`config.mk`:
```
export PLATFORM = asap7
export DESIGN_NAME = alu_req_arbiter
export DESIGN_NICKNAME = d
export VERILOG_FILES = /design/src/rtl/alu_req_arbiter.sv
export SDC_FILE = /design/constraint.sdc
export NUM_CORES = 1
export LEC_CHECK = 0
export ABC_AREA = 1
export BUFFER_PORTS_ARGS = -buffer_cell BUFx4_ASAP7_75t_R
export CAP_MARGIN = 20
export CORE_ASPECT_RATIO = 1.4
export CORE_MARGIN = 1
export CORE_UTILIZATION = 29
export CORNER = TC
export CTS_CLUSTER_DIAMETER = 40
export CTS_CLUSTER_SIZE = 30
export DETAILED_ROUTE_END_ITERATION = 7
export GPL_TIMING_DRIVEN = 0
export HOLD_SLACK_MARGIN = 8.0
export PLACE_DENSITY = 0.56
export SYNTH_ARGS = -nofsm -noshare
export SYNTH_HDL_FRONTEND = slang
export SYNTH_SLANG_ARGS = --single-unit
```
`constraint.sdc`:
```
# times in ps, capacitances in fF
create_clock -name clk -period 330 [get_ports clk]
set_input_delay 16.5 -clock clk [delete_from_list [all_inputs] [get_ports clk]]
set_output_delay 16.5 -clock clk [all_outputs]
set_load 2 [all_outputs]
```
`src/rtl/alu_req_arbiter.sv`:
```
// Shares one registered ALU between NUM_REQ requesters: round-robin grant, issue, wait, tagged response.
// Optional macro ALU_REQ_ARB_FIXED_PRIO_EN selects fixed priority (lowest index wins) instead of round-robin.
module alu_req_arbiter #(
  parameter  int NUM_REQ     = 2,
  parameter  int ALU_LATENCY = 1,
  localparam int ID_W        = $clog2(NUM_REQ)
) (
  input  logic                    clk,
  input  logic                    rst_n,
  input  logic [NUM_REQ-1:0]      req_valid,
  output logic [NUM_REQ-1:0]      req_ready,
  input  logic [NUM_REQ*5-1:0]    req_a,
  input  logic [NUM_REQ*5-1:0]    req_b,
  input  logic [NUM_REQ*7-1:0]    req_op,
  output logic                    ALU_en,
  output logic                    a_en,
  output logic                    b_en,
  output logic [2:0]              a_op,
  output logic [1:0]              b_op,
  output logic signed [4:0]       A,
  output logic signed [4:0]       B,
  input  logic signed [5:0]       C,
  output logic                    rsp_valid,
  input  logic                    rsp_ready,
  output logic signed [5:0]       rsp_data,
  output logic [ID_W-1:0]         rsp_id,
  output logic                    busy
);

  localparam int CNT_W = (ALU_LATENCY > 1) ? $clog2(ALU_LATENCY) : 1;
  localparam logic [CNT_W-1:0] WAIT_INIT = CNT_W'(ALU_LATENCY - 1);
  localparam logic [ID_W:0]    NUM_REQ_W = (ID_W + 1)'(NUM_REQ);

  typedef enum logic [1:0] {S_IDLE, S_ISSUE, S_WAIT, S_RESP} state_t;

  state_t                  state_reg, state_next;
  logic [CNT_W-1:0]        wait_cnt_reg, wait_cnt_next;
  logic [ID_W-1:0]         id_reg, id_next;
  logic                    alu_en_reg, alu_en_next;
  logic                    a_en_reg, a_en_next;
  logic                    b_en_reg, b_en_next;
  logic [2:0]              a_op_reg, a_op_next;
  logic [1:0]              b_op_reg, b_op_next;
  logic signed [4:0]       a_reg, a_next;
  logic signed [4:0]       b_reg, b_next;
  logic                    rsp_valid_reg, rsp_valid_next;
  logic signed [5:0]       rsp_data_reg, rsp_data_next;
  logic [ID_W-1:0]         rsp_id_reg, rsp_id_next;

  logic [4:0]              op_a   [NUM_REQ];
  logic [4:0]              op_b   [NUM_REQ];
  logic [6:0]              op_ctl [NUM_REQ];
  logic                    grant_found;
  logic [ID_W-1:0]         grant_idx;
  logic [ID_W:0]           cand;
  logic [ID_W-1:0]         search_base;
  logic                    accept;

  genvar gi;
  generate
    for (gi = 0; gi < NUM_REQ; gi++) begin : g_req
      assign op_a[gi]      = req_a[5*gi +: 5];
      assign op_b[gi]      = req_b[5*gi +: 5];
      assign op_ctl[gi]    = req_op[7*gi +: 7];
      assign req_ready[gi] = rst_n && accept && (grant_idx == ID_W'(gi));
    end
  endgenerate

`ifdef ALU_REQ_ARB_FIXED_PRIO_EN
  assign search_base = '0;
`else
  localparam logic [ID_W-1:0] LAST_IDX = ID_W'(NUM_REQ - 1);
  logic [ID_W-1:0] rr_ptr_reg;

  // Pointer moves just past the winner so the winner becomes lowest priority next time.
  always_ff @(posedge clk or negedge rst_n) begin
    if (!rst_n) begin
      rr_ptr_reg <= '0;
    end else if (accept) begin
      rr_ptr_reg <= (grant_idx == LAST_IDX) ? '0 : grant_idx + ID_W'(1);
    end
  end

  assign search_base = rr_ptr_reg;
`endif

  // Rotating search starting at search_base, wrapping modulo NUM_REQ.
  always_comb begin
    grant_found = 1'b0;
    grant_idx   = '0;
    cand        = '0;
    for (int k = 0; k < NUM_REQ; k++) begin
      cand = {1'b0, search_base} + (ID_W + 1)'(k);
      if (cand >= NUM_REQ_W) cand = cand - NUM_REQ_W;
      if (!grant_found && req_valid[cand[ID_W-1:0]]) begin
        grant_found = 1'b1;
        grant_idx   = cand[ID_W-1:0];
      end
    end
  end

  assign accept = (state_reg == S_IDLE) && grant_found;

  always_comb begin
    state_next     = state_reg;
    wait_cnt_next  = wait_cnt_reg;
    id_next        = id_reg;
    alu_en_next    = alu_en_reg;
    a_en_next      = a_en_reg;
    b_en_next      = b_en_reg;
    a_op_next      = a_op_reg;
    b_op_next      = b_op_reg;
    a_next         = a_reg;
    b_next         = b_reg;
    rsp_valid_next = rsp_valid_reg;
    rsp_data_next  = rsp_data_reg;
    rsp_id_next    = rsp_id_reg;
    unique case (state_reg)
      S_IDLE: begin
        // ALU inputs are loaded at acceptance so they are already valid during ISSUE.
        if (accept) begin
          state_next  = S_ISSUE;
          id_next     = grant_idx;
          a_next      = op_a[grant_idx];
          b_next      = op_b[grant_idx];
          a_en_next   = op_ctl[grant_idx][6];
          b_en_next   = op_ctl[grant_idx][5];
          a_op_next   = op_ctl[grant_idx][4:2];
          b_op_next   = op_ctl[grant_idx][1:0];
          alu_en_next = 1'b1;
        end
      end
      S_ISSUE: begin
        state_next    = S_WAIT;
        wait_cnt_next = WAIT_INIT;
      end
      S_WAIT: begin
        if (wait_cnt_reg == '0) begin
          state_next     = S_RESP;
          rsp_data_next  = C;
          rsp_id_next    = id_reg;
          rsp_valid_next = 1'b1;
          alu_en_next    = 1'b0;
          a_en_next      = 1'b0;
          b_en_next      = 1'b0;
        end else begin
          wait_cnt_next = wait_cnt_reg - CNT_W'(1);
        end
      end
      S_RESP: begin
        if (rsp_ready) begin
          state_next     = S_IDLE;
          rsp_valid_next = 1'b0;
        end
      end
      default: state_next = S_IDLE;
    endcase
  end

  always_ff @(posedge clk or negedge rst_n) begin
    if (!rst_n) begin
      state_reg     <= S_IDLE;
      wait_cnt_reg  <= '0;
      id_reg        <= '0;
      alu_en_reg    <= 1'b0;
      a_en_reg      <= 1'b0;
      b_en_reg      <= 1'b0;
      a_op_reg      <= '0;
      b_op_reg      <= '0;
      a_reg         <= '0;
      b_reg         <= '0;
      rsp_valid_reg <= 1'b0;
      rsp_data_reg  <= '0;
      rsp_id_reg    <= '0;
    end else begin
      state_reg     <= state_next;
      wait_cnt_reg  <= wait_cnt_next;
      id_reg        <= id_next;
      alu_en_reg    <= alu_en_next;
      a_en_reg      <= a_en_next;
      b_en_reg      <= b_en_next;
      a_op_reg      <= a_op_next;
      b_op_reg      <= b_op_next;
      a_reg         <= a_next;
      b_reg         <= b_next;
      rsp_valid_reg <= rsp_valid_next;
      rsp_data_reg  <= rsp_data_next;
      rsp_id_reg    <= rsp_id_next;
    end
  end

  assign ALU_en    = alu_en_reg;
  assign a_en      = a_en_reg;
  assign b_en      = b_en_reg;
  assign a_op      = a_op_reg;
  assign b_op      = b_op_reg;
  assign A         = a_reg;
  assign B         = b_reg;
  assign rsp_valid = rsp_valid_reg;
  assign rsp_data  = rsp_data_reg;
  assign rsp_id    = rsp_id_reg;
  assign busy      = (state_reg != S_IDLE);

endmodule

```
### Word level (Yosys, flattened, before mapping)

Cells that the tools add are included.

| storage, ports and cells | value |
|---|---|
| memories kept | 0 |
| bits of input ports | 45 |
| bits in registers | 31 |
| output and inout port bits | 29 |
| RAM bits | 0 |
| bits in read-only memories | 0 |
| latch bits | 0 |
| word-level logic and storage cells | 85 |

| operators by class | value |
|---|---|
| multipliers | 0 |
| div/mod/pow operators | 0 |
| add/subtract/negate cells | 5 |
| bitwise logic cells | 3 |
| $lt $le $gt $ge | 5 |
| eq/ne operators | 6 |
| shifts and indexed selects | 0 |
| reductions and logical operators | 16 |
| muxes and demuxes | 36 |

Operator list:

| operator | count |
|---|---|
| two-way mux 5 bit | 6 |
| two-way mux 7 bit | 3 |
| two-way mux 1 bit | 18 |
| one-hot mux 1 bit (2 select lines) | 5 |
| AND reduction 3 bit | 3 |
| one-hot mux 2 bit (4 select lines) | 1 |
| nonzero test 2 bit | 4 |
| two-way mux 2 bit | 3 |
| inequality test 2 bit, second input constant | 3 |
| logical AND 1 bit | 5 |
| == test 2 bit, second input constant | 2 |
| >= comparator 2 bit, second input constant | 2 |
| < comparator 1 x 2 -> 1 bit, second input constant | 2 |
| AND reduction 2 bit | 2 |
| subtractor 1 bit, second input constant | 3 |
| adder 1 x 1 -> 2 bit, second input constant | 1 |
| == test 2 x 1 -> 1 bit, second input constant | 1 |
| >= comparator 1 x 2 -> 1 bit, second input constant | 1 |
| zero test 2 bit | 1 |
| NOT 1 bit | 2 |
| NOT 1 -> 2 bit | 1 |
| adder 1 bit, second input constant | 1 |
| zero test 1 bit | 1 |

### Logic depth before layout (Yosys ltp)

Gate-level depths: netlist of the first run.

| logic depth | value |
|---|---|
| depth in word-level cells | 14 |
| mapped depth | 7 |
| depth with buffers taken out | 5 |

### Worst setup path after synthesis of the first run

OpenSTA, ideal clock, no wires.

| timing | value |
|---|---|
| kind | reg-to-reg |
| start point | register state_reg[1] |
| end point | register a_reg[0] (netlist: A[0]) |
| arrival | 203.7 ps |
| clock period less this slack | 224.2 ps |
| path slack | 105.8 ps |
| stages on the path, launching flop included | 7 |
| library setup time | 20.5 ps |
| path buffers | 1 |
| required time | 309.5 ps |
| path through | DFFASRHQNx1 NAND2x2 NOR2x2 INVx4 BUFx6f NAND2x1 NAND2x2 |

| on the way | value |
|---|---|
| word-level cells in the longest chain between the ends | 3 |

Ends and longest elaborated chain:

| element | RTL line | source |
|---|---|---|
| start, declared | 36 | `state_t state_reg, state_next;` |
| start signal, assigned | 176 | `state_reg <= state_next;` |
| zero test 2 bit * | 102, 118 |  |
| logical AND 1 bit | 102 | `assign accept = (state_reg == S_IDLE) && grant_found;` |
| AND reduction 2 bit (no line) * | -- |  |
| end signal, assigned | 184 | `a_reg <= a_next;` |
| end, declared | 44 | `logic signed [4:0] a_reg, a_next;` |

Every way passes the cells marked *; elsewhere a longest branch is shown, timed or not.
A chain may end at the register's enable or synchronous reset.

### Worst setup path after layout of the first run

| timing | value |
|---|---|
| start point | register state_reg[1] |
| end point | output port req_ready[1] |

| on the way | value |
|---|---|
| word-level cells in the longest chain between the ends | 4 |

Ends and longest elaborated chain:

| element | RTL line | source |
|---|---|---|
| zero test 2 bit | 102 |  |
| logical AND 1 bit | 102 |  |
| logical AND 1 bit (2 in series) | 65 | `assign req_ready[gi] = rst_n && accept && (grant_idx == ID_W'(gi));` |
| end, declared | 11 | `output logic [NUM_REQ-1:0] req_ready,` |

No other way between the ends.

==> run_results.csv, run 1 <==
group,metric,value,unit
outcome,status,"completed",
critical_path,cp_max_fo,10,
routing,drt-total-wl,657,µm
synthesis,ys_seq_area_share,38.69,%
critical_path,critPathCaptureType,"output pin",
cts,root_buffer,"BUFx4",
pwr,p_leak,32.47,nW
synthesis,synthXorXnorAreaFrac,0,%
timing,drv_slew,0,
critical_path,critPathSlowestCell,"DFFASRHQNx1",
cts,insertion_delay,54,ps
grt,grtUsageTotal,5.817,%
critical_path,critPathMaxStageDelay,86,ps
pwr,pwr_density_cell,15410,nW/µm²
place,place_area,40.42,µm²
grt,grt_pass1_vias,2413,
routing,route.detailed.drc,0,
finish,syn_to_final_growth,53.42,%
critical_path,start_kind,"flop",
timing,final-setup-viol-count,0,
pwr,pwr-share-seq,29.5,%
min_path,hold_class,"in2reg",
grt,grt-ovfl-total,0,
routing,wl_per_cell,1.404,µm
timing,tns,0,ps
synthesis,synth_compound_area_share,27.03,%
finish,final_nets,426,
routing,first_pass_iters,4,
critical_path,cp_top_family,"flip-flops",
critical_path,cp_data_required_time,314,ps
floorplan,die_y,13.91,µm
cts,numClockSinks,30,
synthesis,syn_inst,223,
timing,fmax,3308,MHz
floorplan,pin_count,74,
finish,drive_gt1_share,42.41,%
place,place_congestion,0.5258,
critical_path,worst-path-buf-inv,2,
routing,ant_nets,0,
synthesis,synthAdderAreaFrac,0,%
cts,cts_htree_levels,2,
synthesis,yosys_register_bits,30,
grt,grt_max_degree,31,
synthesis,synth-simple-area-share,19.44,%
cts,cts_tree,"done",
cts,postCtsSetupBuffers,0,
timing,worst_pin_slew,137.9,ps
critical_path,arrival,286,ps
finish,stdcell_area,45.10,µm²
place,portBuffers,71,
pwr,p_sw_share,39.58,%
cts,ctsResizeCount,0,
finish,largest_reg_flops,6,
critical_path,cp_common_cell,"NAND2x2",
synthesis,synth_comb_area_leader,"compound AO/OA/AOI/OAI gates",
synthesis,synthesis.area,29.39,µm²
cts,numCtsBuffers,5,
floorplan,start_util,29.86,%
routing,drtIter0Drc,19,
finish,antenna_cells,0,
synthesis,ys_types,23,
routing,dr_wl_m4,57,µm
timing,finClkSkew,3.175,ps
pwr,p_switching,0.0002750,W
routing,top_layer,"M5",
pwr,p_int,0.0004198,W
timing,hold_violations,0,
cts,hold_buffers,51,
pwr,comb_power_share,57.4,%
routing,wl_m3,328,µm
floorplan,rows,43,
cts,clock_path_buffers,2,
pwr,ir_drop,3.651,mV
critical_path,path_cells,"NAND2x2 -> NOR2x2 -> BUFx6f -> NAND2x2 -> NOR2x1 -> BUFx4",
cts,path_clk_slew,20,ps
synthesis,synth.avg_cell_area,0.1318,µm²
job,drv_cap,0,
floorplan,die-area,146.2,µm²
grt,grt_pass1_wl,1085,µm
timing,rsz0062_at_grt,"no",
routing,wl_m2,231,µm
pwr,clkPwrFrac,13.1,%
synthesis,ys_warn_count,1,
timing,min_period,302.3,ps
routing,vias_per_cell,4.904,
timing,finalCritPeriodShare,91.60,%
routing,num_vias,2295,
critical_path,worstSetupPathType,"reg2out",
timing,relSlewSlack,56.90,%
place,dp_hpwl,496.3,µm
pwr,total_power,0.0006948,W
floorplan,die_x,10.51,µm
floorplan,core_area,98.43,µm²
## worst reg2reg max path: stages, from the launching register on
cell	delay, ps
DFFASRHQNx1	86
NAND2x2	30
NOR2x2	25
INVx4	19
BUFx6f	28
NAND2x1	16
NAND2x2	14
## cell usage after synthesis
cell type / number / area [µm²]
BUFx12f: 1 / 0.2624
NAND2x2: 13 / 1.895
AOI211x1: 15 / 2.624
INVx1: 61 / 2.668
BUFx6f: 3 / 0.4374
OAI21x1: 22 / 2.566
BUFx3: 2 / 0.1750
BUFx4f: 1 / 0.1166
AO21x1: 9 / 0.7873
DFFASRHQNx1: 30 / 11.37
NAND3x1: 2 / 0.3208
INVx2: 1 / 0.05832
NOR2x2: 3 / 0.4374
INVx5: 1 / 0.1021
BUFx2: 4 / 0.2916
TIEHIx1: 1 / 0.04374
OR3x1: 1 / 0.08748
INVx4: 1 / 0.08748
NAND2x1: 22 / 1.925
OA21x2: 1 / 0.1021
AOI21x1: 16 / 1.866
BUFx5: 1 / 0.1166
NOR2x1: 12 / 1.050
## per-layer routing
layer | track usage, % | vias up
M7 | 0 | -
M4 | 2.664 | 36
M2 | 10.95 | 1190
M6 | 0 | 0
M5 | 2.601 | 0
M1 | - | 958
M3 | 12.18 | 111
## metrics by stage
step	hold slack, ps	instances	utilization, %	worst slack [ps]
finish	9.649	468	45.82	27.71
global route	9.101	468	45.82	20.06
CTS	8.255	468	45.82	26.52
detailed placement	34.91	409	41.06	88.41
global placement	35.19	409	41.06	89.66
floorplan	-4.663	252	-	105.8
## worst paths after layout
path	startpoint	end	slack, ps	cells past startpoint
max	state_reg[1]	req_ready[1]	28	6
min reg2reg	id_reg	id_reg	59	1
min in group asynchronous	rst_n	rsp_data[2]	21	3
max in group asynchronous	rst_n	rr_ptr_reg	276	3
min	req_op[11]	a_op[2]	10	5
max reg2reg	state_reg[1]	A[4]	94	6
## logic make-up after synthesis
logic type      Yosys count
buf+inv                  76
compound gates           63
flops                    30
other cells               1
simple gates             53
## cell type report
| type | count | area, µm² |
|---|---|---|
| Clock buffer | 8 | 0.9623 |
| Sequential cell | 30 | 11.37 |
| Fill cell | 556 | 53.33 |
| Tie cell | 30 | 1.312 |
| Multi-Input combinational cell | 116 | 13.66 |
| Buffer | 12 | 1.400 |
| Timing Repair Buffer | 122 | 10.96 |
| Tap cell | 86 | 2.508 |
| Inverter | 64 | 2.916 |
## layout by cell type (no fill, tap or decap), drive strengths merged
master,count
BUF,142
INV,64
NAND2,35
DFFASRHQN,30
TIEHI,30
OAI21,22
AOI21,16
AOI211,15
NOR2,15
AO21,9
NAND3,2
OR3,1
OA21,1
## power groups by stage
stage          logic [W]  clock network (W)  registers [W]
4_1_cts         0.000406          0.0000936       0.000205
2_1_floorplan   0.000266                  0       0.000205
6_report        0.000399          0.0000908       0.000205
3_5_place_dp    0.000386                  0       0.000208
3_3_place_gp    0.000385                  0       0.000207
5_1_grt         0.000422          0.0000960       0.000207
(Power assumes the default switching activity.)
==> inputs of run 2 (changes only) <==
==> constraint.sdc (replaced) <==
# times in ps, capacitances in fF
create_clock -name clk -period 330 [get_ports clk]
set_input_delay 49.5 -clock clk [delete_from_list [all_inputs] [get_ports clk]]
set_output_delay 49.5 -clock clk [all_outputs]
set_load 2 [all_outputs]
==> run_results.csv, run 2 (synthesized netlist as in run 1, its figures left out) <==
group,metric,value,unit
outcome,status,"completed",
grt,top_usage_layer,"M3",
critical_path,arrival,270,ps
place,portBuffers,71,
critical_path,r2r_slack,103,ps
floorplan,rows,43,
floorplan,start_util,29.86,%
floorplan,die_y,13.91,µm
cts,numClockSinks,30,
min_path,hold_class,"in2async",
grt,use_m4,2.608,%
floorplan,die_x,10.51,µm
floorplan,core_area,98.43,µm²
pwr,total_power,0.0006797,W
job,drv_cap,0,
timing,holdWs,19.24,ps
timing,min_period,319.4,ps
routing,drtIter0Drc,20,
cts,numCtsBuffers,5,
finish,largest_reg_flops,6,
critical_path,r2r-start,"state_reg[0]",
timing,final-setup-viol-count,0,
finish,mostFrequentLayoutCells,"76 x BUFx4, 60 x INVx1, 30 x DFFASRHQNx1, 30 x TIEHIx1",
timing,fmax,3131,MHz
critical_path,critPathLaunch,"state_reg[0]",
timing,finalCritPeriodShare,96.78,%
timing,tns,0,ps
critical_path,cp_max_fo,10,
floorplan,die-area,146.2,µm²
routing,wl_m2,232,µm
routing,first_pass_iters,2,
critical_path,crit_end,"req_ready[1]",
grt,grt_pass1_wl,1016,µm
grt,grt_pass1_vias,2173,
floorplan,pin_count,74,
timing,finClkSkew,3.035,ps
routing,num_vias,2083,
cts,cts_tree,"done",
cts,cts_htree_levels,2,
timing,relSlewSlack,74.66,%
finish,regArea,11.37,µm²
critical_path,cp_data_required_time,281,ps
routing,vias_per_cell,4.948,
critical_path,worstReg2RegEnd,"rsp_data[2]",
routing,route.detailed.drc,0,
finish,syn_to_final_growth,41.97,%
place,place_congestion,0.5258,
critical_path,start_kind,"flop",
critical_path,critPathCaptureType,"output pin",
timing,rsz0062_at_grt,"no",
routing,ant_nets,0,
pwr,pwr_density_cell,16290,nW/µm²
grt,grtUsagem3,11.18,%
cts,clock_path_buffers,2,
timing,worst_pin_slew,81.08,ps
timing,hold_violations,0,
grt,grt_util_m2,10.83,%
grt,grt_max_degree,32,
finish,layout_commonest_cell,"BUFx4",
finish,multiInputGateArea,13.66,µm²
cts,path_clk_slew,20,ps
finish,fillers,559,
routing,wl_per_cell,1.473,µm
routing,wl_m3,303,µm
critical_path,reg2reg_depth,5,
place,dp_hpwl,496.3,µm
finish,antenna_cells,0,
finish,final_core_util,42.39,%
finish,drive_gt1_share,34.63,%
timing,drv_slew,0,
cts,root_buffer,"BUFx4",
routing,drt-total-wl,620,µm
grt,grtUsageTotal,5.513,%
critical_path,worstSetupPathType,"reg2out",
grt,grt-ovfl-total,0,
pwr,p_leak,28.67,nW
routing,dr_wl_m4,48,µm
pwr,ir_drop,3.456,mV
finish,final_nets,379,
cts,insertion_delay,54,ps
[run 2: cell types whose count changed in the layout (fill, tap and decap cells not counted), sizes merged]
cell	previous run	this run
BUF	142	95
[run 2: worst min-delay path by stage]
| stage | cells past startpoint | from | endpoint |
|---|---|---|---|
| final | 2 | rst_n | rsp_data[2] |
| after global placement | 1 | id_reg | id_reg |
| after global routing | 2 | C[4] | rsp_data[4] |
| after floorplan | 0 | rst_n | ALU_en |
| after CTS | 2 | C[0] | rsp_data[0] |
| after detailed placement | 1 | id_reg | id_reg |
[run 2: metrics by stage]
step | std cells | worst slack (ps) | area (µm²)
finish | 421 | 10.63 | 41.73
detailed placement | 409 | 55.41 | 40.42
floorplan | 252 | 82.68 | 30.66
global placement | 409 | 56.66 | 40.42
global route | 421 | 3.841 | 41.73
CTS | 419 | 7.682 | 41.55
[run 2: what timing repair did]
item	4_1_cts	5_1_grt
pin swaps	0	1
hold buffers	1	0
endpoints found under the setup margin	2	1
endpoints found under the hold margin	6	0
resized for setup	1	0
setup buffers	1	2
[run 2: area by class of cell]
class                      instances  area share, %
timing repair buffer              75          18.17
tap                               86          6.010
buffer                            12          3.354
clock buffer                       8          2.306
tie                               30          3.145
multi-input combinational        116          32.74
inverter                          64          7.023
sequential                        30          27.25
[run 2: power breakdown]
| group | internal (W) | switching, W | total (W) |
|---|---|---|---|
| combinational | 0.000178 | 0.000209 | 0.000387 |
| sequential | 0.000178 | 0.0000239 | 0.000202 |
| clock | 0.0000530 | 0.0000378 | 0.0000908 |
[run 2: routing by layer]
metal  part of all wire [%]  vias to the layer above
M7                        0                        -
M5                      5.6                        0
M2                       37                     1082
M4                      7.7                       36
M1                        -                      864
M6                        0                        0
M3                       49                      101
[run 2: critical path, cell delays in order (launching register included)]
cell,delay (ps)
DFFASRHQNx1,78
NAND2x2,23
NOR2x2,23
BUFx6f,31
NAND2x2,17
NOR2x1,12
BUFx4,30
==> inputs of run 3 (changes only) <==
Settings changed: PLACE_DENSITY 0.56 to not set, PLACE_DENSITY_LB_ADDON set to 0.25.
==> run_results.csv, run 3 (synthesized netlist as in run 1, its figures left out) <==
group,metric,value,unit
pwr,p_int,0.0004145,W
grt,grt_util_m2,10.71,%
cts,numClockSinks,30,
place,portBuffers,71,
grt,grtUsageTotal,5.647,%
pwr,p_switching,0.0002707,W
timing,finClkSkew,2.451,ps
grt,grt_pass1_wl,1034,µm
floorplan,core_area,98.43,µm²
floorplan,die_y,13.91,µm
finish,layout_commonest_cell,"BUFx4",
timing,relSlewSlack,75.33,%
critical_path,cp_data_required_time,281,ps
grt,use_m4,2.941,%
finish,final_nets,378,
cts,root_buffer,"BUFx4",
min_path,hold_class,"in2reg",
routing,num_vias,2074,
critical_path,cp_top_family,"buffers and inverters",
cts,numCtsBuffers,5,
timing,tns,0,ps
grt,grtUsagem3,11.66,%
cts,path_clk_slew,20,ps
critical_path,start_kind,"flop",
critical_path,cp_max_fo,9,
pwr,comb_power_share,56.8,%
timing,drv_slew,0,
timing,final-setup-viol-count,0,
critical_path,critPathSlowestCell,"DFFASRHQNx1",
finish,drive_gt1_share,34.43,%
cts,insertion_delay,53,ps
timing,setup_ws,15.02,ps
cts,cts_htree_levels,2,
timing,hold_violations,0,
floorplan,rows,43,
grt,top_usage_layer,"M3",
pwr,p_leak,28.66,nW
critical_path,critPathCaptureType,"output pin",
pwr,pwr-share-seq,29.3,%
place,dpl_worst_slack,56.78,ps
finish,antenna_cells,0,
timing,min_period,315.0,ps
timing,finalCritPeriodShare,95.45,%
place,place_congestion,0.5385,
grt,grt-ovfl-total,0,
routing,wl_per_cell,1.490,µm
grt,grt_pass1_vias,2206,
routing,first_pass_iters,2,
critical_path,worstSetupPathType,"reg2out",
pwr,pwr_density_cell,16430,nW/µm²
timing,worst_pin_slew,78.95,ps
finish,mostFrequentLayoutCells,"76 x BUFx4, 60 x INVx1, 30 x DFFASRHQNx1, 30 x TIEHIx1",
floorplan,die-area,146.2,µm²
place,dp_hpwl,491,µm
pwr,ir_drop,3.470,mV
cts,cts_tree,"done",
routing,vias_per_cell,4.938,
timing,rsz0062_at_grt,"no",
grt,grt_max_degree,32,
routing,drtIter0Drc,16,
pwr,p_sw_share,39.51,%
critical_path,path_cells,"BUFx3 -> AOI21x1 -> INVx2 -> NAND2x1 -> NOR2x1 -> BUFx4",
job,drv_cap,0,
floorplan,start_util,29.86,%
floorplan,pin_count,74,
floorplan,die_x,10.51,µm
routing,route.detailed.drc,0,
cts,clock_path_buffers,2,
critical_path,worst-path-buf-inv,3,
pwr,clkPwrFrac,13.9,%
outcome,status,"completed",
critical_path,arrival,265,ps
finish,syn_to_final_growth,41.92,%
timing,fmax,3175,MHz
finish,largest_reg_flops,6,
routing,drt-total-wl,626,µm
finish,fillers,553,
critical_path,critPathMaxStageDelay,57,ps
routing,ant_nets,0,
[run 3: cell types whose count changed in the layout (fill, tap and decap cells not counted)]
cell,before,now
BUFx10,1,0
BUFx2,6,5
BUFx3,5,4
BUFx8,1,3
[run 3: worst paths after layout]
kind	from	endpoint	slack (ps)	cells after the start
max in group asynchronous	rst_n	B[2]	285	2
setup / recovery	rr_ptr_reg	req_ready[0]	15	6
min in group asynchronous	rst_n	rsp_data[2]	22	2
hold / removal	C[0]	rsp_data[0]	21	2
hold reg to reg	id_reg	id_reg	59	1
setup reg to reg	state_reg[0]	rsp_data[2]	95	6
[run 3: routing by layer]
metal  up-vias  wire length (µm)
M7           -                 0
M3         103               311
M5           0                31
M1         862                 -
M6           0                 0
M4          37                58
M2        1072               225
[run 3: power by group through the flow]
| stage | Sequential [W] | Combinational, W | Clock, W |
|---|---|---|---|
| after floorplan | 0.000205 | 0.000266 | 0 |
| after global placement | 0.000207 | 0.000384 | 0 |
| after detailed placement | 0.000208 | 0.000386 | 0 |
| after CTS | 0.000202 | 0.000393 | 0.0000979 |
| after global routing | 0.000204 | 0.000412 | 0.000101 |
| final | 0.000201 | 0.000389 | 0.0000951 |
[run 3: timing repair]
item                                    4_1_cts  5_1_grt
hold buffers                                  1        0
pin swaps                                     0        0
endpoints found under the setup margin        2        1
gates resized for setup                       1        0
endpoints found under the hold margin        10        0
setup buffers                                 1        1
[run 3: cell type report]
class / count / area, µm² / share of cell area [%]
tap: 86 / 2.508 / 6.012
buffer: 12 / 1.400 / 3.355
multi-input combinational: 116 / 13.66 / 32.75
clock buffer: 8 / 1.035 / 2.482
timing repair buffer: 74 / 7.494 / 17.97
sequential: 30 / 11.37 / 27.26
inverter: 64 / 2.931 / 7.026
tie: 30 / 1.312 / 3.146
[run 3: metrics by stage]
| stage | power (W) | area [µm²] | cells | hold slack, ps | util [%] |
|---|---|---|---|---|---|
| finish | 0.0006853 | 41.71 | 420 | 21.38 | 42.38 |
| global route | 0.0007164 | 41.71 | 420 | 18.41 | 42.38 |
| CTS | 0.0006927 | 41.63 | 419 | 20.31 | 42.29 |
| detailed placement | 0.0005930 | 40.42 | 409 | 59.59 | 41.06 |
| global placement | 0.0005917 | 40.42 | 409 | 58.91 | 41.06 |
| floorplan | 0.0004709 | 30.66 | 252 | 28.34 | - |
